Note: the PDK is modified. The flow below ran on ASAP7 with modified .lib files, in which the cells' delays, pin capacitances and power were randomly rescaled. The results are therefore not those of the original ASAP7. The other PDK files (.lef, .gds, wire RC) are unchanged.

**config.mk**
```make
export PLATFORM = asap7
export DESIGN_NAME = deserializador_com
export DESIGN_NICKNAME = d
export VERILOG_FILES = /design/src/rtl/deserializador_com_pkg.sv /design/src/rtl/deserializador_com_rx_shift_window.sv /design/src/rtl/deserializador_com.sv
export SDC_FILE = /design/constraint.sdc
export NUM_CORES = 1
export LEC_CHECK = 0
export ABC_AREA = 0
export BC_NLDM_LIB_FILES = /design/modified/asap7sc7p5t_AO_RVT_FF_nldm_211120.lib /design/modified/asap7sc7p5t_INVBUF_RVT_FF_nldm_220122.lib /design/modified/asap7sc7p5t_OA_RVT_FF_nldm_211120.lib /design/modified/asap7sc7p5t_SIMPLE_RVT_FF_nldm_211120.lib /design/modified/asap7sc7p5t_SEQ_RVT_FF_nldm_220123.lib
export BUFFER_PORTS_ARGS = -buffer_cell BUFx4_ASAP7_75t_R
export CAP_MARGIN = 20
export CORE_MARGIN = 0.5
export CORE_UTILIZATION = 56
export CORNER = BC
export DETAILED_ROUTE_END_ITERATION = 10
export PLACE_DENSITY = 0.8
export SETUP_SLACK_MARGIN = 5.0
export SYNTH_ARGS = -nofsm -noshare
export SYNTH_HDL_FRONTEND = slang
export SYNTH_SLANG_ARGS = --single-unit
```
**constraint.sdc**
```tcl
# times in ps, capacitances in fF
create_clock -name clk_32f -period 235 [get_ports clk_32f]
set_clock_uncertainty 5 [all_clocks]
set_input_delay 47 -clock clk_32f [delete_from_list [all_inputs] [get_ports clk_32f]]
set_output_delay 47 -clock clk_32f [all_outputs]
set_load 1 [all_outputs]
```
**src/rtl/deserializador_com_pkg.sv**
```systemverilog
// Shared definitions for the serial link: comma symbol, lock threshold and FSM state codes.
// Also used by the upstream paralelo-serial stage so both ends agree on the idle symbol.
package deserializador_com_pkg;

  localparam logic [7:0] COM_SYM       = 8'hBC;
  localparam int         BC_NEEDED_DEF = 4;

  typedef logic [1:0] state_t;

  localparam state_t ST_HUNT    = 2'd0;
  localparam state_t ST_LOCKING = 2'd1;
  localparam state_t ST_ACTIVE  = 2'd2;

endpackage

```
**src/rtl/deserializador_com_rx_shift_window.sv**
```systemverilog
// Serial-in shift register presenting the byte that ends at the current bit.
// Seven past bits are stored; the live data_in completes the 8-bit window.
module rx_shift_window (
  input  logic       clk_32f,
  input  logic       reset,
  input  logic       data_in,
  output logic [7:0] window
);

  logic [6:0] sr_q;
  logic [6:0] sr_d;

  always_comb begin
    sr_d = {sr_q[5:0], data_in};
  end

  always_ff @(posedge clk_32f) begin
    if (reset) begin
      sr_q <= 7'd0;
    end else begin
      sr_q <= sr_d;
    end
  end

  assign window = {sr_q, data_in};

endmodule

```
**src/rtl/deserializador_com.sv**
```systemverilog
// Comma-aligned serial-to-parallel receiver: hunts for COM at any bit offset,
// locks after BC_NEEDED aligned COMs, then emits one byte every 8 clk_32f cycles.
//
// state      | meaning
// HUNT       | searching every bit position for COM
// LOCKING    | counting aligned COMs at byte boundaries
// ACTIVE     | locked; publishing a byte at each boundary
module deserializador_com
  import deserializador_com_pkg::*;
#(
  parameter logic [7:0] COM       = COM_SYM,
  parameter int         BC_NEEDED = BC_NEEDED_DEF
) (
  input  logic       clk_32f,
  input  logic       reset,
  input  logic       data_in,
  output logic [7:0] data_out,
  output logic       valid_out,
  output logic       byte_strobe,
  output logic       inserter
);

  localparam int             BCW    = $clog2(BC_NEEDED + 1);
  localparam logic [BCW-1:0] BC_MAX = BCW'(BC_NEEDED);

  logic [7:0]     window;
  state_t         state_q, state_d;
  logic [2:0]     bit_cnt_q, bit_cnt_d;
  logic [BCW-1:0] bc_cnt_q, bc_cnt_d;
  logic [BCW-1:0] bc_inc;
  logic [7:0]     data_out_q, data_out_d;
  logic           valid_q, valid_d;
  logic           strobe_q, strobe_d;
  logic           ins_q, ins_d;
  logic           is_com;
  logic           boundary;

  rx_shift_window u_window (
    .clk_32f (clk_32f),
    .reset   (reset),
    .data_in (data_in),
    .window  (window)
  );

  assign is_com   = (window == COM);
  assign boundary = (bit_cnt_q == 3'd7);
  assign bc_inc   = (bc_cnt_q == BC_MAX) ? bc_cnt_q : bc_cnt_q + BCW'(1);

  always_comb begin
    state_d    = state_q;
    bit_cnt_d  = bit_cnt_q + 3'd1;
    bc_cnt_d   = bc_cnt_q;
    data_out_d = data_out_q;
    valid_d    = valid_q;
    strobe_d   = 1'b0;
    ins_d      = ins_q;
    case (state_q)
      ST_HUNT: begin
        if (is_com) begin
          bit_cnt_d = 3'd0;
          bc_cnt_d  = BCW'(1);
          if (BC_NEEDED <= 1) begin
            state_d = ST_ACTIVE;
            ins_d   = 1'b1;
          end else begin
            state_d = ST_LOCKING;
          end
        end
      end
      ST_LOCKING: begin
        if (boundary) begin
          if (is_com) begin
            bc_cnt_d = bc_inc;
            if (bc_inc == BC_MAX) begin
              state_d = ST_ACTIVE;
              ins_d   = 1'b1;
            end
          end else begin
            // Failing byte is consumed here; hunting resumes on the next bit.
            bc_cnt_d = '0;
            state_d  = ST_HUNT;
          end
        end
      end
      ST_ACTIVE: begin
        if (boundary) begin
          data_out_d = window;
          valid_d    = !is_com;
          strobe_d   = 1'b1;
        end
      end
      default: begin
        state_d = ST_HUNT;
      end
    endcase
  end

  always_ff @(posedge clk_32f) begin
    if (reset) begin
      state_q    <= ST_HUNT;
      bit_cnt_q  <= 3'd0;
      bc_cnt_q   <= '0;
      data_out_q <= 8'h00;
      valid_q    <= 1'b0;
      strobe_q   <= 1'b0;
      ins_q      <= 1'b0;
    end else begin
      state_q    <= state_d;
      bit_cnt_q  <= bit_cnt_d;
      bc_cnt_q   <= bc_cnt_d;
      data_out_q <= data_out_d;
      valid_q    <= valid_d;
      strobe_q   <= strobe_d;
      ins_q      <= ins_d;
    end
  end

  assign data_out    = data_out_q;
  assign valid_out   = valid_q;
  assign byte_strobe = strobe_q;
  assign inserter    = ins_q;

endmodule
```
**asap7_excerpts/config.mk**
```make
# From asap7/config.mk (excerpt)
# A value set with ?= is a default, which the design's own settings replace.
export DONT_USE_CELLS          = *x1p*_ASAP7* *xp*_ASAP7*
export DONT_USE_CELLS          += SDF* ICG*
export MIN_ROUTING_LAYER       ?= M2
export MIN_CLK_ROUTING_LAYER   ?= M4
export MAX_ROUTING_LAYER       ?= M7
```
**asap7_excerpts/tech.lef**
```lef
# From asap7/lef/asap7_tech_1x_201209.lef (excerpt)
LAYER M1
  TYPE ROUTING ;
  DIRECTION VERTICAL ;
  PITCH 0.036 ;
  WIDTH 0.018 ;
END M1
LAYER M2
  TYPE ROUTING ;
  DIRECTION HORIZONTAL ;
  WIDTH 0.018 ;
  PITCH 0.045 0.036 ;
END M2
LAYER M3
  TYPE ROUTING ;
  DIRECTION VERTICAL ;
  PITCH 0.036 ;
  WIDTH 0.018 ;
END M3
LAYER M4
  TYPE ROUTING ;
  DIRECTION HORIZONTAL ;
  PITCH 0.048 ;
  WIDTH 0.024 ;
END M4
LAYER M5
  TYPE ROUTING ;
  DIRECTION VERTICAL ;
  PITCH 0.048 ;
  WIDTH 0.024 ;
END M5
LAYER M6
  TYPE ROUTING ;
  DIRECTION HORIZONTAL ;
  PITCH 0.064 ;
  WIDTH 0.032 ;
END M6
LAYER M7
  TYPE ROUTING ;
  DIRECTION VERTICAL ;
  PITCH 0.064 ;
  WIDTH 0.032 ;
  TYPE ROUTING ;
  DIRECTION VERTICAL ;
END M7
# From asap7/lef/asap7sc7p5t_28_R_1x_220121a.lef (excerpt)
SITE asap7sc7p5t
  CLASS CORE ;
  SIZE 0.054 BY 0.270 ;
END asap7sc7p5t
```
**asap7_excerpts/setRC.tcl**
```tcl
# From asap7/setRC.tcl (excerpt)
# Resistance in kohm and capacitance in fF, per um of wire. Final timing uses extracted values instead.
set_layer_rc -layer M2 -resistance 4.62311E-02 -capacitance 1.84542E-01
set_layer_rc -layer M3 -resistance 3.63251E-02 -capacitance 1.53955E-01
set_layer_rc -layer M4 -resistance 2.03083E-02 -capacitance 1.89434E-01
set_layer_rc -layer M5 -resistance 1.93005E-02 -capacitance 1.71593E-01
set_layer_rc -layer M6 -resistance 1.18619E-02 -capacitance 1.76146E-01
set_layer_rc -layer M7 -resistance 1.25311E-02 -capacitance 1.47030E-01
set_wire_rc -signal -resistance 3.23151E-02 -capacitance 1.73323E-01
set_wire_rc -clock -resistance 5.13971E-02 -capacitance 1.44549E-01
```
**asap7_excerpts/modified/cells.lib**
```liberty
/* Modified .lib (not the original ASAP7 values) */
/* An excerpt, not the whole library; the values are the modified ones that the flow read. Cells:
   for some kinds of gate, the type with the most total area after synthesis (run 1). Some cells of
   the worst setup path after layout (run 1) are included. Delay tables are given for some arcs of
   that path, cut to the rows and columns near its slews and loads. The other tables are samples,
   cut to their first index points. Units and nominal conditions, the same in each file, are given
   once. Other cells, attributes and tables are omitted. */
/* /design/modified/asap7sc7p5t_AO_RVT_FF_nldm_211120.lib (modified) */
library (asap7sc7p5t_AO_RVT_FF_nldm_211120) {
  delay_model : table_lookup;
  capacitive_load_unit (1,ff);
  leakage_power_unit : "1pW";
  time_unit : "1ps";
  voltage_unit : "1V";
  nom_voltage : 0.77;
  lu_table_template (delay_template_7x7_x1) {
    variable_1 : input_net_transition;
    variable_2 : total_output_net_capacitance;
  }
  cell (AOI21x1_ASAP7_75t_R) {
    area : 0.11664;
    leakage_power () {
      value : 105.03;
    }
    pin (Y) {
      direction : output;
      function : "(!A1 * !B) + (!A2 * !B)";
      timing () {
        related_pin : "A2";
        timing_sense : negative_unate;
        timing_type : combinational;
        cell_rise (delay_template_7x7_x1) {
          index_1 ("10, 20");
          index_2 ("0.72, 1.44");
          values ( \
            "9.4775, 11.5158", \
            "11.4313, 13.7863" \
          );
        }
      }
    }
    pin (A1) {
      direction : input;
      capacitance : 1.59933;
    }
    pin (A2) {
      direction : input;
      capacitance : 1.4058;
    }
    pin (B) {
      direction : input;
      capacitance : 1.60169;
    }
  }
}
/* /design/modified/asap7sc7p5t_INVBUF_RVT_FF_nldm_220122.lib (modified) */
library (asap7sc7p5t_INVBUF_RVT_FF_nldm_211120) {
  lu_table_template (delay_template_7x7_x1) {
    variable_1 : input_net_transition;
    variable_2 : total_output_net_capacitance;
  }
  cell (BUFx3_ASAP7_75t_R) {
    area : 0.08748;
    leakage_power () {
      value : 271.367;
    }
    pin (Y) {
      direction : output;
      function : "A";
      timing () {
        related_pin : "A";
        timing_sense : positive_unate;
        timing_type : combinational;
        cell_rise (delay_template_7x7_x1) {
          index_1 ("5, 10");
          index_2 ("1.44, 2.88");
          values ( \
            "10.2072, 11.6782", \
            "11.5525, 13.0043" \
          );
        }
      }
    }
    pin (A) {
      direction : input;
      capacitance : 1.00559;
    }
  }
  cell (INVx1_ASAP7_75t_R) {
    area : 0.04374;
    leakage_power () {
      value : 43.3795;
    }
    pin (Y) {
      direction : output;
      function : "!A";
      timing () {
        related_pin : "A";
        timing_sense : negative_unate;
        timing_type : combinational;
        cell_rise (delay_template_7x7_x1) {
          index_1 ("5, 10, 20");
          index_2 ("0.72, 1.44");
          values ( \
            "7.97949, 11.0136", \
            "10.2503, 13.5972", \
            "13.4638, 17.9096" \
          );
        }
      }
    }
    pin (A) {
      direction : input;
      capacitance : 0.991388;
    }
  }
}
/* /design/modified/asap7sc7p5t_OA_RVT_FF_nldm_211120.lib (modified) */
library (asap7sc7p5t_OA_RVT_FF_nldm_211120) {
  lu_table_template (delay_template_7x7_x1) {
    variable_1 : input_net_transition;
    variable_2 : total_output_net_capacitance;
  }
  power_lut_template (power_template_7x7_x1) {
    variable_1 : input_transition_time;
    variable_2 : total_output_net_capacitance;
  }
  cell (OA211x2_ASAP7_75t_R) {
    area : 0.11664;
    leakage_power () {
      value : 154.917;
    }
    pin (Y) {
      direction : output;
      function : "(A1 * B * C) + (A2 * B * C)";
      timing () {
        related_pin : "A1";
        timing_sense : positive_unate;
        timing_type : combinational;
        cell_rise (delay_template_7x7_x1) {
          index_1 ("5, 10, 20");
          index_2 ("1.44, 2.88, 5.76");
          values ( \
            "18.7782, 21.5762, 26.1974", \
            "20.1553, 22.8605, 27.5039", \
            "22.8067, 25.5775, 30.2035" \
          );
        }
      }
      internal_power () {
        related_pin : "C";
        when : "(!A1 * A2 * B)";
        rise_power (power_template_7x7_x1) {
          index_1 ("5, 10, 20");
          index_2 ("1.44, 2.88, 5.76");
          values ( \
            "0.258802, 0.265568, 0.275981", \
            "0.256402, 0.262939, 0.273442", \
            "0.253423, 0.258945, 0.262166" \
          );
        }
      }
    }
    pin (A1) {
      direction : input;
      capacitance : 0.681869;
    }
    pin (A2) {
      direction : input;
      capacitance : 0.718728;
    }
    pin (B) {
      direction : input;
      capacitance : 0.550641;
    }
    pin (C) {
      direction : input;
      capacitance : 0.563549;
    }
  }
}
/* /design/modified/asap7sc7p5t_SIMPLE_RVT_FF_nldm_211120.lib (modified) */
library (asap7sc7p5t_SIMPLE_RVT_FF_nldm_250407) {
  lu_table_template (delay_template_7x7) {
    variable_1 : input_net_transition;
    variable_2 : total_output_net_capacitance;
  }
  power_lut_template (power_template_7x7) {
    variable_1 : input_transition_time;
    variable_2 : total_output_net_capacitance;
  }
  cell (AND2x2_ASAP7_75t_R) {
    area : 0.08748;
    cell_leakage_power : 169.984;
    leakage_power () {
      value : 169.984;
    }
    pin (Y) {
      direction : output;
      function : "(A * B)";
      timing () {
        related_pin : "A";
        timing_sense : positive_unate;
        timing_type : combinational;
        cell_rise (delay_template_7x7) {
          index_1 ("5, 10");
          index_2 ("1.44, 2.88, 5.76");
          values ( \
            "16.5656, 19.4021, 24.2951", \
            "17.6713, 20.5051, 25.3917" \
          );
        }
      }
    }
    pin (A) {
      direction : input;
      capacitance : 0.689943;
    }
    pin (B) {
      direction : input;
      capacitance : 0.703953;
    }
  }
  cell (NAND2x1_ASAP7_75t_R) {
    area : 0.08748;
    cell_leakage_power : 117.567;
    leakage_power () {
      value : 117.567;
    }
    pin (Y) {
      direction : output;
      function : "(!A) + (!B)";
      timing () {
        related_pin : "A";
        timing_sense : negative_unate;
        timing_type : combinational;
        cell_rise (delay_template_7x7) {
          index_1 ("5, 10, 20");
          index_2 ("0.72, 1.44, 2.88");
          values ( \
            "9.84877, 12.3916, 17.3346", \
            "11.9304, 14.4884, 19.465", \
            "15.6138, 18.6574, 23.8303" \
          );
        }
      }
      internal_power () {
        related_pin : "B";
        rise_power (power_template_7x7) {
          index_1 ("5, 10, 20");
          index_2 ("0.72, 1.44, 2.88");
          values ( \
            "0.372948, 0.407753, 0.439599", \
            "0.340151, 0.370348, 0.405471", \
            "0.328556, 0.346621, 0.370856" \
          );
        }
      }
    }
    pin (A) {
      direction : input;
      capacitance : 1.41346;
    }
    pin (B) {
      direction : input;
      capacitance : 1.41552;
    }
  }
  cell (NOR2x1_ASAP7_75t_R) {
    area : 0.08748;
    cell_leakage_power : 113.765;
    leakage_power () {
      value : 113.765;
    }
    pin (Y) {
      direction : output;
      function : "(!A * !B)";
      timing () {
        related_pin : "A";
        timing_sense : negative_unate;
        timing_type : combinational;
        cell_rise (delay_template_7x7) {
          index_1 ("5, 10, 20");
          index_2 ("0.72, 1.44");
          values ( \
            "8.3746, 10.7062", \
            "9.87886, 12.2849", \
            "11.8168, 14.6855" \
          );
        }
      }
    }
    pin (A) {
      direction : input;
      capacitance : 1.18749;
    }
    pin (B) {
      direction : input;
      capacitance : 1.20357;
    }
  }
  cell (OR3x2_ASAP7_75t_R) {
    area : 0.10206;
    pin (Y) {
      direction : output;
      function : "(A) + (B) + (C)";
      timing () {
        related_pin : "C";
        timing_sense : positive_unate;
        timing_type : combinational;
        cell_fall (delay_template_7x7) {
          index_1 ("10, 20");
          index_2 ("2.88, 5.76, 11.52");
          values ( \
            "25.1356, 29.3315, 36.3917", \
            "26.6445, 30.8466, 37.8983" \
          );
        }
      }
    }
    pin (A) {
      direction : input;
      capacitance : 0.844397;
    }
    pin (B) {
      direction : input;
      capacitance : 0.790943;
    }
    pin (C) {
      direction : input;
      capacitance : 0.829996;
    }
  }
  cell (OR4x1_ASAP7_75t_R) {
    area : 0.10206;
    cell_leakage_power : 137.263;
    leakage_power () {
      value : 137.263;
    }
    pin (Y) {
      direction : output;
      function : "(A) + (B) + (C) + (D)";
      timing () {
        related_pin : "B";
        timing_sense : positive_unate;
        timing_type : combinational;
        cell_fall (delay_template_7x7) {
          index_1 ("10, 20, 40, 80");
          index_2 ("1.44, 2.88");
          values ( \
            "24.5296, 28.7134", \
            "26.4281, 30.614", \
            "29.9538, 34.2031", \
            "35.4182, 39.7736" \
          );
        }
      }
      timing () {
        related_pin : "D";
        timing_sense : positive_unate;
        timing_type : combinational;
        cell_fall (delay_template_7x7) {
          index_1 ("10, 20, 40");
          index_2 ("0.72, 1.44, 2.88, 5.76");
          values ( \
            "23.3824, 25.9417, 30.1265, 37.1779", \
            "24.723, 27.2893, 31.4739, 38.5124", \
            "26.8381, 29.4589, 33.7039, 40.8025" \
          );
        }
      }
    }
    pin (A) {
      direction : input;
      capacitance : 0.84744;
    }
    pin (B) {
      direction : input;
      capacitance : 0.791602;
    }
    pin (C) {
      direction : input;
      capacitance : 0.789911;
    }
    pin (D) {
      direction : input;
      capacitance : 0.813271;
    }
  }
  cell (XOR2x2_ASAP7_75t_R) {
    area : 0.16038;
    cell_leakage_power : 250.775;
    leakage_power () {
      value : 250.775;
    }
    pin (Y) {
      direction : output;
      function : "(A * !B) + (!A * B)";
      timing () {
        related_pin : "A";
        timing_sense : non_unate;
        timing_type : combinational;
        cell_rise (delay_template_7x7) {
          index_1 ("5, 10");
          index_2 ("1.44, 2.88");
          values ( \
            "37.5534, 41.7563", \
            "39.9389, 44.1485" \
          );
        }
      }
    }
    pin (A) {
      direction : input;
      capacitance : 1.07549;
    }
    pin (B) {
      direction : input;
      capacitance : 1.16828;
    }
  }
}
/* /design/modified/asap7sc7p5t_SEQ_RVT_FF_nldm_220123.lib (modified) */
library (asap7sc7p5t_SEQ_RVT_FF_nldm_220123) {
  lu_table_template (delay_template_7x7) {
    variable_1 : input_net_transition;
    variable_2 : total_output_net_capacitance;
  }
  power_lut_template (passive_power_template_7x1) {
    variable_1 : input_transition_time;
  }
  cell (DFFHQNx1_ASAP7_75t_R) {
    area : 0.2916;
    leakage_power () {
      value : 201.935;
    }
    pin (QN) {
      direction : output;
      function : "IQN";
      timing () {
        related_pin : "CLK";
        timing_sense : non_unate;
        timing_type : rising_edge;
        cell_fall (delay_template_7x7) {
          index_1 ("10, 20, 40");
          index_2 ("2.88, 5.76, 11.52");
          values ( \
            "55.1616, 66.5011, 85.3976", \
            "58.6303, 69.9735, 88.9088", \
            "63.6477, 74.9907, 93.9127" \
          );
        }
      }
    }
    pin (CLK) {
      direction : input;
      capacitance : 0.783015;
      internal_power () {
        when : "(!D * !QN)";
        fall_power (passive_power_template_7x1) {
          index_1 ("5, 10, 20");
          values ( \
            "1.2336, 1.22364, 1.21478" \
          );
        }
      }
    }
    pin (D) {
      direction : input;
      capacitance : 0.932025;
    }
    ff (IQN,IQNN) {
      clocked_on : "CLK";
      next_state : "!D";
    }
  }
}
```
(results with the modified .lib)
Use of the excerpt's cells after synthesis (run 1).
Cells by type: DFFHQNx1 (number 26, area of all instances 7.582 sq um); OA211x2 (number 12, area of all instances 1.400 sq um); NAND2x1 (number 9, area of all instances 0.787 sq um); INVx1 (number 16, area of all instances 0.700 sq um); NOR2x1 (number 8, area of all instances 0.700 sq um); AOI21x1 (number 5, area of all instances 0.583 sq um); OR4x1 (number 4, area of all instances 0.408 sq um); AND2x2 (number 4, area of all instances 0.350 sq um); BUFx3 (number 2, area of all instances 0.175 sq um); XOR2x2 (number 1, area of all instances 0.160 sq um); OR3x2 (number 1, area of all instances 0.102 sq um); types not in the excerpt (15) (number 25, area of all instances 2.610 sq um); all cells (number 113, area of all instances 15.557 sq um).

Slew, load and delay along the final worst setup path (run 1). Extracted parasitics: loads include the wires, and delays are computed at the effective capacitance, not at the whole load.

Path kind: reg2reg. Launch clock arrival: 38.2 ps.

Arcs: DFFHQNx1 (pins CLK->QN, edges rise->fall, input wire delay 0.0 ps, input slew 38.8 ps, fanout 3, output load 3.81 fF, arc delay 66.9 ps); OR4x1 (pins B->Y, edges fall->fall, input wire delay 0.2 ps, input slew 38.4 ps, fanout 2, output load 2.53 fF, arc delay 32.8 ps); OR3x2 (pins C->Y, edges fall->fall, input wire delay 0.2 ps, input slew 17.9 ps, fanout 8, output load 8.14 fF, arc delay 33.0 ps); OR4x1 (pins D->Y, edges fall->fall, input wire delay 0.8 ps, input slew 25.6 ps, fanout 2, output load 1.86 fF, arc delay 29.1 ps); OR4x1 (pins D->Y, edges fall->fall, input wire delay 0.1 ps, input slew 14.5 ps, fanout 1, output load 1.47 fF, arc delay 26.6 ps); AOI21x1 (pins A2->Y, edges fall->rise, input wire delay 0.1 ps, input slew 13.1 ps, fanout 1, output load 1.00 fF, arc delay 10.9 ps).

Data arrival time: 239.0 ps. Data required time: 254.6 ps. Setup slack: 15.6 ps.

(results with the modified .lib)
==> results of run 1 <==
[power by group]
group / leakage, nW / internal [mW] / switching, mW / total, mW
clock: 0.336 / 0.0291 / 0.0709 / 0.100
sequential: 5.72 / 0.285 / 0.00353 / 0.289
combinational: 13.2 / 0.00766 / 0.00640 / 0.0141
[state kept, by name (all words and copies together), names as in the netlist]
name	flops
data_out	8
u_window.sr_q	7
bc_cnt_q	3
bit_cnt_q	3
state_q	2
byte_strobe	1
inserter	1
valid_out	1
[how the worst max path moves through the flow]
| stage | slack [ps] | end | cells after the start |
|---|---|---|---|
| floorplan | 9 | data_out[2] | 6 |
| global placement | 25 | bc_cnt_q[2] | 5 |
| detailed placement | 24 | bc_cnt_q[2] | 5 |
| CTS | 16 | bc_cnt_q[2] | 5 |
| global route | 11 | bc_cnt_q[2] | 5 |
| finish | 16 | bc_cnt_q[2] | 5 |
[kinds of logic after synthesis]
| family | count (synthesis) | share of synthesized area (%) |
|---|---|---|
| AO/OA/AOI/OAI | 23 | 16.7 |
| flip-flops | 26 | 48.7 |
| AND/OR/NAND/NOR | 42 | 26.3 |
| buffers and inverters | 21 | 7.22 |
| XOR/XNOR | 1 | 1.03 |
[final cells by class]
| class | count | area (um2) |
|---|---|---|
| clock buffers | 3 | 0.219 |
| clock inverters | 1 | 0.0729 |
| fillers | 150 | 8.37 |
| inverters | 17 | 0.802 |
| multi-input cells | 66 | 6.85 |
| flip-flops and latches | 26 | 7.58 |
| well taps | 38 | 1.11 |
| repair buffers | 16 | 1.59 |
[cells in the mapped netlist (all sizes together)]
| library cell | number | share of area [%] |
|---|---|---|
| OAI21 | 2 | 1.5 |
| DFFHQN | 26 | 49 |
| NAND2 | 10 | 6.0 |
| OA211 | 12 | 9.0 |
| NOR3 | 1 | 1.0 |
| AOI21 | 5 | 3.7 |
| OA21 | 2 | 1.3 |
| OR2 | 3 | 1.9 |
| AO21 | 2 | 1.1 |
| OR4 | 6 | 4.1 |
| OR3 | 6 | 3.7 |
| AND3 | 2 | 1.1 |
| XOR2 | 1 | 1.0 |
| BUF | 4 | 2.1 |
| INV | 17 | 5.2 |
| OR5 | 1 | 0.75 |
| NOR2 | 9 | 5.4 |
| AND2 | 4 | 2.2 |
[metrics by stage]
stage                     setup WS (ps)  area, um2  cells  util [%]
after floorplan                    8.98       15.6    113         -
after global placement             25.3       17.9    163      67.4
after detailed placement           24.1       17.9    163      67.4
after CTS                          16.2       18.2    167      68.5
after global routing               11.1       18.2    167      68.5
final                              15.6       18.2    167      68.5
[routing by layer]
metal,track usage (%),up-vias
M1,-,408
M2,16.0,497
M3,13.6,33
M4,2.58,11
M5,2.44,0
M6,0,0
M7,0,-
[worst max-delay path, delay by kind of cell (launching register included)]
family           cells  cell delay (ps)
flip-flops           1               67
AND/OR/NAND/NOR      4              121
AO/OA/AOI/OAI        1               11
==> summary.md, run 1 <==
| Metric | Value |
|---|---|
| Cell with the biggest individual delay on the critical path | `DFFHQNx1_ASAP7_75t_R` |
| Number of port buffers | `13` |
| Most common library cell in the layout ignoring fill and taps | `DFFHQNx1_ASAP7_75t_R` |
| H-tree depth | `1` |
| Largest fanout on the critical path | `8` |
| Largest net degree at the start of global routing | `17` |
| M3 wire length | `100 um` |
| TritonCTS clock tree | `done` |
| Nets in the synthesized netlist | `116` |
| Count of nets after finishing | `133` |
| Number of DRC violations after detailed-routing iteration 0 | `41` |
| Total overflow reported by the global router | `0` |
| Worst hold-check slack | `16.1 ps` |
| Largest buffer count on any clock path | `2` |
| Origin of the worst setup path | `u_window.sr_q[2]` |
| HPWL reported at the end of detailed placement | `approximately 160 um` |
| Minimum period implied by the final worst setup slack | `219 ps` |
| Global-route wire length before repair | `between 300 and 400 um` |
| Mean post-synth cell area | `0.138 um2` |
| Clock Pin Slew Worst Setup and Hold Paths | `39 ps` |
| Number of iterations in the first detailed-routing pass | `3` |
| Max VDD drop | `9.08 mV` |
| Worst setup slack for register-to-register paths | `about 16 ps` |
| Cells along the critical path | `OR4x1 > OR3x2 > OR4x1 > OR4x1 > AOI21x1` |
| Number of register bits inferred by synthesis | `26` |
| Num rows | `19` |
| RSZ-0062 raised after global routing | `no` |
| Cell count after synthesis | `113` |
| Antenna-violating nets left | `0` |
| Commonest non-fill, non-tap cells in the layout | `DFFHQNx1_ASAP7_75t_R, INVx1_ASAP7_75t_R, BUFx4_ASAP7_75t_R, OA211x2_ASAP7_75t_R, NAND2x1_ASAP7_75t_R` |
| Power Density | `22100 nW/um2` |
| Static Leakage | `19.3 nW` |
| CP arrival | `239 ps` |
| Post-synthesis cell type count | `26` |
| Result of the run | `completed` |
| Number of setup buffers added after CTS | `0` |
| Vias after detailed routing | `949` |
| Final antenna diode count | `0` |
| Core area | `26.6 um2` |
| CP Launch Type | `register` |
| Number of gates resized after cts | `0` |
| Number of ports placed on the die boundary | `14` |
| Total power of the final layout | `0.403 mW` |
| Height of the die | `6.27 um` |
| Worst rel slew slack | `between 70% and 80%` |
| Later-pin clock latency in the skew report | `38 ps` |
| Area of the mapped netlist | `15.6 um2` |
| Tightest Pin Transition | `73.6 ps` |
| Top achievable clock speed | `between 4 and 5 GHz` |
| Setup Total Neg Slack | `0 ps` |
| Final setup viols | `0` |
| Per-cell via count in the routed design | `5.68` |
| Final critical-path share of the clock period | `93.4%` |
| Highest Signal Layer | `M5` |
| Total global routing track utilization | `7.04%` |
| Number of warnings issued by yosys | `1` |
| Vias in the first global route | `943` |
| Total wirelength of the detailed-routed design | `between 200 and 250 um` |
| Slowest cell delay on critical path | `67 ps` |
| Floorplan die area | `39.3 um2` |
| R2r worst-path depth | `5` |
| Routability Congestion | `0.497` |
| CTS buffer count | `3` |
| Fraction of final layout cells with drive strength greater than 1 | `38.0%` |
| Routed M4 length | `about 10 um` |
| Worst r2r dst | `bc_cnt_q[2]` |
| Number of violations of the max-capacitance limit | `0` |
| Number of DRC violations after detailed routing | `0` |
| Worst Hold Depth | `2` |
| # hold bufs at CTS | `0` |
| Routed M2 length | `87 um` |
| Setup Crit Path Kind | `register to register` |
| CP Capture Type | `register` |
| Area added between synthesis and finish | `17.1%` |
| Final number of max-transition violations | `0` |
| Most common cell on crit path | `OR4x1_ASAP7_75t_R` |
| Required arrival time at the worst endpoint | `255 ps` |
| Worst Min Path Start | `reset` |
| Capture endpoint of the worst hold path | `inserter` |
| Buffer type at the clock tree root | `BUFx2_ASAP7_75t_R` |
| Kind of path behind the tightest hold check | `input port to register` |
| Sequential share of the synthesized area | `48.7%` |
| Number of hold violations in the final report | `0` |
| Horizontal die dimension | `between 6 and 7 um` |
| Critical R2R Launch | `u_window.sr_q[2]` |
| Average routed wire per standard cell | `1.22 um` |
| Effective utilization at floorplan | `58.5%` |
| Number of clock sinks | `26` |
(Power assumes the default switching activity.)
==> run 2, diff against run 1 <==
--- a/config.mk
+++ b/config.mk
@@ -5,15 +5,16 @@
 export SDC_FILE = /design/constraint.sdc
 export NUM_CORES = 1
 export LEC_CHECK = 0
-export ABC_AREA = 0
+export ABC_AREA = 1
 export BC_NLDM_LIB_FILES = /design/modified/asap7sc7p5t_AO_RVT_FF_nldm_211120.lib /design/modified/asap7sc7p5t_INVBUF_RVT_FF_nldm_220122.lib /design/modified/asap7sc7p5t_OA_RVT_FF_nldm_211120.lib /design/modified/asap7sc7p5t_SIMPLE_RVT_FF_nldm_211120.lib /design/modified/asap7sc7p5t_SEQ_RVT_FF_nldm_220123.lib
 export BUFFER_PORTS_ARGS = -buffer_cell BUFx4_ASAP7_75t_R
 export CAP_MARGIN = 20
+export CORE_ASPECT_RATIO = 1.75
 export CORE_MARGIN = 0.5
-export CORE_UTILIZATION = 56
+export CORE_UTILIZATION = 57
 export CORNER = BC
 export DETAILED_ROUTE_END_ITERATION = 10
-export PLACE_DENSITY = 0.8
+export PLACE_DENSITY = 0.87
 export SETUP_SLACK_MARGIN = 5.0
 export SYNTH_ARGS = -nofsm -noshare
 export SYNTH_HDL_FRONTEND = slang
(results with the modified .lib)
==> summary.md, run 2 <==
| Metric | Value |
|---|---|
| Seq pwr share | `71.1% (-0.6 points)` |
| Share of total power in the clock network | `24.9% (about the same)` |
| Floorplan die area | `41.5 um2 (+5.5%)` |
| Height of the die | `8.15 um (+30%)` |
| Cell with the biggest individual delay on the critical path | `DFFHQNx1_ASAP7_75t_R` |
| Routed M4 length | `10 um (unchanged)` |
| Largest fanout on the critical path | `3 (-5)` |
| Cell count after synthesis | `125 (+11%)` |
| Vias after detailed routing | `950 (+0.11%)` |
| RSZ-0062 raised after global routing | `no` |
| Number of instances in the placed design | `189 (+16%)` |
| Total power of the final layout | `0.407 mW (+1.0%)` |
| Area of all sequential standard cells | `7.58 um2 (unchanged)` |
| H-tree depth | `1 (unchanged)` |
| Number of warnings issued by yosys | `1 (unchanged)` |
| Top cells by instance count after synthesis | `DFFHQNx1_ASAP7_75t_R, INVx1_ASAP7_75t_R, NOR2x1_ASAP7_75t_R` |
| Fraction of registers with async set/reset | `0% (unchanged)` |
| Number of DRC violations after detailed routing | `0 (unchanged)` |
| Worst rel slew slack | `78.2% (+1.2 points)` |
| Total overflow reported by the global router | `0 (unchanged)` |
| Count of nets after finishing | `145 (+9.0%)` |
| P_int | `0.323 mW (+0.34%)` |
| Top achievable clock speed | `4.64 GHz (+1.9%)` |
| Routed M2 length | `79 um (-9.2%)` |
| Static Leakage | `20.3 nW (+5.3%)` |
| Slowest cell delay on critical path | `76 ps (+9 ps)` |
| Max FFs per register | `8 (unchanged)` |
| Final number of max-transition violations | `0 (unchanged)` |
| Later-pin clock latency in the skew report | `38 ps (about the same)` |
| Number of gates resized after cts | `0 (unchanged)` |
| Sequential share of the synthesized area | `45.5% (-3.2 points)` |
| Final antenna diode count | `0 (unchanged)` |
| Setup Crit Path Kind | `register to register` |
| TritonCTS clock tree | `done` |
| Total global routing track utilization | `7.33% (+0.29 points)` |
| Core area | `28.1 um2 (+5.5%)` |
| Dominant synthesized flop cell | `DFFHQNx1_ASAP7_75t_R` |
| Vias in the first global route | `914 (-3.1%)` |
| Clock Pin Slew Worst Setup and Hold Paths | `39 ps (about the same)` |
| CP Capture Type | `register` |
| Horizontal die dimension | `5.09 um (-19%)` |
| Nets in the synthesized netlist | `128 (+10%)` |
| Post-synthesis cell type count | `25 (-3.8%)` |
| Number of register bits inferred by synthesis | `26 (unchanged)` |
| Area added between synthesis and finish | `18.3%` |
| Multi-input combinational cell area | `7.73 um2 (+13%)` |
| Number of violations of the max-capacitance limit | `0 (unchanged)` |
| Final cell area excluding filler cells | `19.7 um2 (+8.2%)` |
| Final setup viols | `0 (unchanged)` |
| Commonest non-fill, non-tap cells in the layout | `DFFHQNx1_ASAP7_75t_R, INVx1_ASAP7_75t_R, NOR2x1_ASAP7_75t_R, BUFx4_ASAP7_75t_R, NAND2x1_ASAP7_75t_R` |
| Bufs and invs on worst path | `2 (+2)` |
| Fraction of final layout cells with drive strength greater than 1 | `36.9% (-1.1 points)` |
| Average routed wire per standard cell | `1.05 um (-14%)` |
| Required arrival time at the worst endpoint | `259 ps (+5 ps)` |
| Routability Congestion | `0.483 (-2.8%)` |
| Power Density | `20700 nW/um2 (-6.6%)` |
| Worst hold-check slack | `15.2 ps (-0.879 ps)` |
| Largest area contributor in the synthesized netlist | `DFFHQNx1_ASAP7_75t_R` |
| Net switching power | `0.0837 mW (+3.6%)` |
| Area of the mapped netlist | `16.7 um2 (+7.1%)` |
| Largest net degree at the start of global routing | `20 (+3)` |
| Final std cells w/o fill | `193 (+16%)` |
| Result of the run | `completed` |
| Mean post-synth cell area | `0.133 um2 (-3.2%)` |
| Buffer type at the clock tree root | `BUFx2_ASAP7_75t_R` |
| Minimum period implied by the final worst setup slack | `215 ps (-4.14 ps)` |
| # hold bufs at CTS | `0 (unchanged)` |
| Global-route wire length before repair | `377 um (+0.53%)` |
| Final critical-path share of the clock period | `91.6% (-1.8 points)` |
| Number of setup buffers added after CTS | `0 (unchanged)` |
| Family with the most delay on the worst path | `flip-flops` |
| Dominant cells by area after synthesis | `DFFHQNx1_ASAP7_75t_R, NOR2x1_ASAP7_75t_R, OA211x2_ASAP7_75t_R` |
| Number of clock sinks | `26 (unchanged)` |
| Max VDD drop | `7.62 mV (-16%)` |
| Number of DRC violations after detailed-routing iteration 0 | `7 (-83%)` |
| Largest buffer count on any clock path | `2 (unchanged)` |
| Fraction of post-synthesis cell area in the top cell type by area | `45.5% (-3.2 points)` |
| Num rows | `26 (+7)` |
| Number of hold violations in the final report | `0 (unchanged)` |
| Per-cell via count in the routed design | `4.92 (-13%)` |
| Cells along the critical path | `INVx4 > NAND2x2 > OR3x2 > INVx1 > AOI21x1 > NOR2x1` |
| Number of port buffers | `13 (unchanged)` |
| Effective utilization at floorplan | `59.4% (+0.91 points)` |
| Combinational group share of total power | `4.0% (+0.5 points)` |
| Final Core Density | `70.3% (+1.7 points)` |
| Tightest Pin Transition | `69.8 ps (-3.79 ps)` |
| Number of ports placed on the die boundary | `14 (unchanged)` |
| Final worst-path setup slack | `19.7 ps (+4.14 ps)` |
| Antenna-violating nets left | `0 (unchanged)` |
| Total wirelength of the detailed-routed design | `203 um (-0.49%)` |
| Most repeated cell in the gate-level netlist after synthesis | `DFFHQNx1_ASAP7_75t_R` |
| CP Launch Type | `register` |
| CP arrival | `239 ps (about the same)` |
| Setup Total Neg Slack | `0 ps (unchanged)` |
| Post-Place Cell Area | `19.4 um2 (+8.3%)` |
| Kind of path behind the tightest hold check | `input port to register` |
| CTS buffer count | `3 (unchanged)` |
| Pre-CTS setup slack | `17.3 ps (-6.79 ps)` |
| Filler cell count | `157 (+4.7%)` |
| Most common library cell in the layout ignoring fill and taps | `DFFHQNx1_ASAP7_75t_R` |
| Number of iterations in the first detailed-routing pass | `3 (unchanged)` |
| Switching fraction of total power | `20.6% (+0.52 points)` |
| M3 wire length | `107 um (+7.0%)` |
| HPWL reported at the end of detailed placement | `164 um (+4.5%)` |
==> run 2: cell types whose count changed after synthesis, sizes merged, moves of 3 or more <==
cell,change
OA21,+3
OR2,+3
OR3,-4
OR4,-6
NOR2,+7
INV,+5
OA211,-4
==> run 2: routing by layer <==
metal | part of all wire (%) | global-route usage [%]
M2 | 39 | 17.3
M3 | 53 | 14.4
M4 | 4.9 | 1.15
M5 | 3.0 | 2.97
M6 | 0 | 0
M7 | 0 | 0
==> run 2: logic make-up after synthesis <==
group	Yosys count	synth area share, %
and+or+nand+nor	44	26.5
DFF	26	45.5
xor gates and xnor gates	2	1.92
AOI/OAI and AO/OA	27	17.9
buffers and inverters	26	8.14
==> run 2: path summary, 6_finish.rpt <==
kind,cells past startpoint,to,from,slack (ps)
setup reg to reg,6,bc_cnt_q[2],state_q[0],20
hold reg to reg,1,u_window.sr_q[2],u_window.sr_q[1],51
setup / recovery,6,bc_cnt_q[2],state_q[0],20
hold / removal,2,u_window.sr_q[0],data_in,15
==> run 2: power by group through the flow <==
stage | clock network (mW) | registers [mW] | logic (mW)
2_1_floorplan | 0 | 0.300 | 0.0129
4_1_cts | 0.102 | 0.290 | 0.0162
6_report | 0.101 | 0.290 | 0.0162
3_3_place_gp | 0 | 0.300 | 0.0160
3_5_place_dp | 0 | 0.300 | 0.0162
5_1_grt | 0.106 | 0.290 | 0.0168
==> run 2: layout make-up <==
| cell class | count | area share, % |
|---|---|---|
| clock buffers | 3 | 1.11 |
| clock inverters | 1 | 0.370 |
| inverters | 22 | 5.10 |
| multi-input cells | 73 | 39.2 |
| flip-flops and latches | 26 | 38.5 |
| well taps | 52 | 7.69 |
| repair buffers | 16 | 8.06 |
==> run 3, diff against run 2 <==
--- a/config.mk
+++ b/config.mk
@@ -7,7 +7,7 @@
 export LEC_CHECK = 0
 export ABC_AREA = 1
 export BC_NLDM_LIB_FILES = /design/modified/asap7sc7p5t_AO_RVT_FF_nldm_211120.lib /design/modified/asap7sc7p5t_INVBUF_RVT_FF_nldm_220122.lib /design/modified/asap7sc7p5t_OA_RVT_FF_nldm_211120.lib /design/modified/asap7sc7p5t_SIMPLE_RVT_FF_nldm_211120.lib /design/modified/asap7sc7p5t_SEQ_RVT_FF_nldm_220123.lib
-export BUFFER_PORTS_ARGS = -buffer_cell BUFx4_ASAP7_75t_R
+export BUFFER_PORTS_ARGS = -buffer_cell BUFx2_ASAP7_75t_R
 export CAP_MARGIN = 20
 export CORE_ASPECT_RATIO = 1.75
 export CORE_MARGIN = 0.5
(results with the modified .lib)
==> summary.md, run 3 (synthesis results as in run 2) <==
| Metric | Value |
|---|---|
| CP Launch Type | `register` |
| Number of gates resized after cts | `0 (unchanged)` |
| Max VDD drop | `6.07 mV (-20%)` |
| # hold bufs at CTS | `0 (unchanged)` |
| Number of iterations in the first detailed-routing pass | `2 (-1)` |
| CP Capture Type | `register` |
| Core area | `28.1 um2 (unchanged)` |
| Global-route wire length before repair | `356 um (-5.6%)` |
| Grt M3 use | `13.2% (-1.2 points)` |
| Horizontal die dimension | `5.09 um (unchanged)` |
| Final antenna diode count | `0 (unchanged)` |
| Total wirelength of the detailed-routed design | `197 um (-3.0%)` |
| Floorplan die area | `41.5 um2 (unchanged)` |
| Worst rel slew slack | `78.2% (about the same)` |
| Final Core Density | `68.3% (-1.9 points)` |
| Later-pin clock latency in the skew report | `38 ps (about the same)` |
| Number of violations of the max-capacitance limit | `0 (unchanged)` |
| Worst Hold Depth | `2 (unchanged)` |
| TritonCTS clock tree | `done` |
| Max FFs per register | `8 (unchanged)` |
| Number of ports placed on the die boundary | `14 (unchanged)` |
| Height of the die | `8.15 um (unchanged)` |
| Tightest Pin Transition | `69.8 ps (+0.00803 ps)` |
| Per-cell via count in the routed design | `4.98 (+1.2%)` |
| Required arrival time at the worst endpoint | `257 ps (-2 ps)` |
| Final number of max-transition violations | `0 (unchanged)` |
| Buffer type at the clock tree root | `BUFx2_ASAP7_75t_R` |
| Routability Congestion | `0.486 (+0.66%)` |
| Count of nets after finishing | `144 (-0.69%)` |
| Commonest non-fill, non-tap cells in the layout | `DFFHQNx1_ASAP7_75t_R, INVx1_ASAP7_75t_R, BUFx2_ASAP7_75t_R, NOR2x1_ASAP7_75t_R, NAND2x1_ASAP7_75t_R` |
| Final setup viols | `0 (unchanged)` |
| H-tree depth | `1 (unchanged)` |
| Number of setup buffers added after CTS | `0 (unchanged)` |
| CP endpoint | `bc_cnt_q[2]` |
| Number of DRC violations after detailed-routing iteration 0 | `10 (+3)` |
| Effective utilization at floorplan | `59.4% (unchanged)` |
| Clock Pin Slew Worst Setup and Hold Paths | `37 ps (-2 ps)` |
| Largest fanout on the critical path | `6 (+3)` |
| Total overflow reported by the global router | `0 (unchanged)` |
| Num rows | `26 (unchanged)` |
| Critical R2R Launch | `state_q[0]` |
| Setup Total Neg Slack | `0 ps (unchanged)` |
| Number of port buffers | `13 (unchanged)` |
| R2r worst-path depth | `6 (unchanged)` |
| Cell with the biggest individual delay on the critical path | `DFFHQNx1_ASAP7_75t_R` |
| Largest buffer count on any clock path | `2 (unchanged)` |
| Vias after detailed routing | `951 (+0.11%)` |
| Origin of the worst setup path | `state_q[0]` |
| Area added between synthesis and finish | `15.0%` |
| Grt peak-use layer | `M2` |
| Antenna-violating nets left | `0 (unchanged)` |
| Number of clock sinks | `26 (unchanged)` |
| Most common library cell in the layout ignoring fill and taps | `DFFHQNx1_ASAP7_75t_R` |
| CP arrival | `239 ps (about the same)` |
| Setup Crit Path Kind | `register to register` |
| Kind of path behind the tightest hold check | `input port to register` |
| Fraction of final layout cells with drive strength greater than 1 | `36.0% (-0.91 points)` |
| CTS buffer count | `3 (unchanged)` |
| Final critical-path share of the clock period | `92.5% (+0.91 points)` |
| M2 track utilization from global routing | `16.0% (-1.3 points)` |
| Static Leakage | `19.1 nW (-6.0%)` |
| HPWL reported at the end of detailed placement | `155 um (-5.3%)` |
| Vias in the first global route | `953 (+4.3%)` |
| RSZ-0062 raised after global routing | `no` |
| Slowest cell delay on critical path | `77 ps (about the same)` |
| Minimum period implied by the final worst setup slack | `217 ps (+2.14 ps)` |
| Number of DRC violations after detailed routing | `0 (unchanged)` |
| Largest net degree at the start of global routing | `20 (unchanged)` |
| Result of the run | `completed` |
| Most common cell on crit path | `AOI21x1_ASAP7_75t_R` |
| Power Density | `20500 nW/um2 (-0.56%)` |
| M4 usage | `1.37% (+0.23 points)` |
| Top achievable clock speed | `4.60 GHz (-0.98%)` |
| Total global routing track utilization | `6.89% (-0.43 points)` |
| Number of hold violations in the final report | `0 (unchanged)` |
| Worst setup slack for register-to-register paths | `18 ps (-2 ps)` |
| Average routed wire per standard cell | `1.03 um (-1.9%)` |
| Worst r2r dst | `bc_cnt_q[2]` |
| Cells along the critical path | `INVx4 > NAND2x2 > NOR2x2 > AOI21x1 > AOI21x1 > NOR2x1` |
-- run 3: cell types whose count changed in the layout (fill, tap and decap cells not counted) --
cell	before	now
BUFx2_ASAP7_75t_R	3	16
BUFx3_ASAP7_75t_R	3	2
BUFx4_ASAP7_75t_R	13	0
INVx3_ASAP7_75t_R	1	0
-- run 3: per-stage QoR --
stage          worst slack, ps  instance area [um2]  hold WS (ps)  instances  power (mW)
6_report                  17.6                 19.2          12.2        191       0.394
4_1_cts                   20.1                 19.2          12.6        191       0.395
3_5_place_dp              15.6                 19.0          49.3        188       0.315
2_1_floorplan             25.5                 16.7          43.8        125       0.313
3_3_place_gp              22.1                 19.0          49.2        188       0.315
5_1_grt                   12.3                 19.2          11.9        191       0.400
-- run 3: worst max-delay path, delay by kind of cell (launching register included) --
family	cells	cell delay, ps
AND/OR/NAND/NOR	3	53
flip-flops	1	77
buffers and inverters	1	22
AO/OA/AOI/OAI	2	47
-- run 3: worst min path at each step --
stage / startpoint / endpoint / slack, ps
2_1_floorplan: data_in / u_window.sr_q[0] / 44
3_3_place_gp: u_window.sr_q[4] / u_window.sr_q[5] / 49
3_5_place_dp: u_window.sr_q[4] / u_window.sr_q[5] / 49
4_1_cts: data_in / u_window.sr_q[0] / 13
5_1_grt: data_in / u_window.sr_q[0] / 12
6_report: data_in / u_window.sr_q[0] / 12
-- run 3: layer usage --
layer  up-vias  routed length (um)
M6           0                   0
M3          39                  98
M1         422                   -
M5           0                   7
M4          10                  13
M2         480                  77
M7           -                   0
-- run 3: layout make-up --
| class | count | area [um2] |
|---|---|---|
| inverters | 22 | 1.01 |
| repair buffers | 15 | 1.12 |
| flip-flops and latches | 26 | 7.58 |
| well taps | 52 | 1.52 |
| clock buffers | 3 | 0.219 |
| fillers | 151 | 8.88 |
| multi-input cells | 73 | 7.73 |
-- run 3: where the power goes --
| group | switching, mW | total [mW] | internal (mW) |
|---|---|---|---|
| sequential | 0.00399 | 0.289 | 0.285 |
| clock | 0.0643 | 0.0898 | 0.0254 |
| combinational | 0.00716 | 0.0147 | 0.00752 |
| total | 0.0755 | 0.394 | 0.318 |
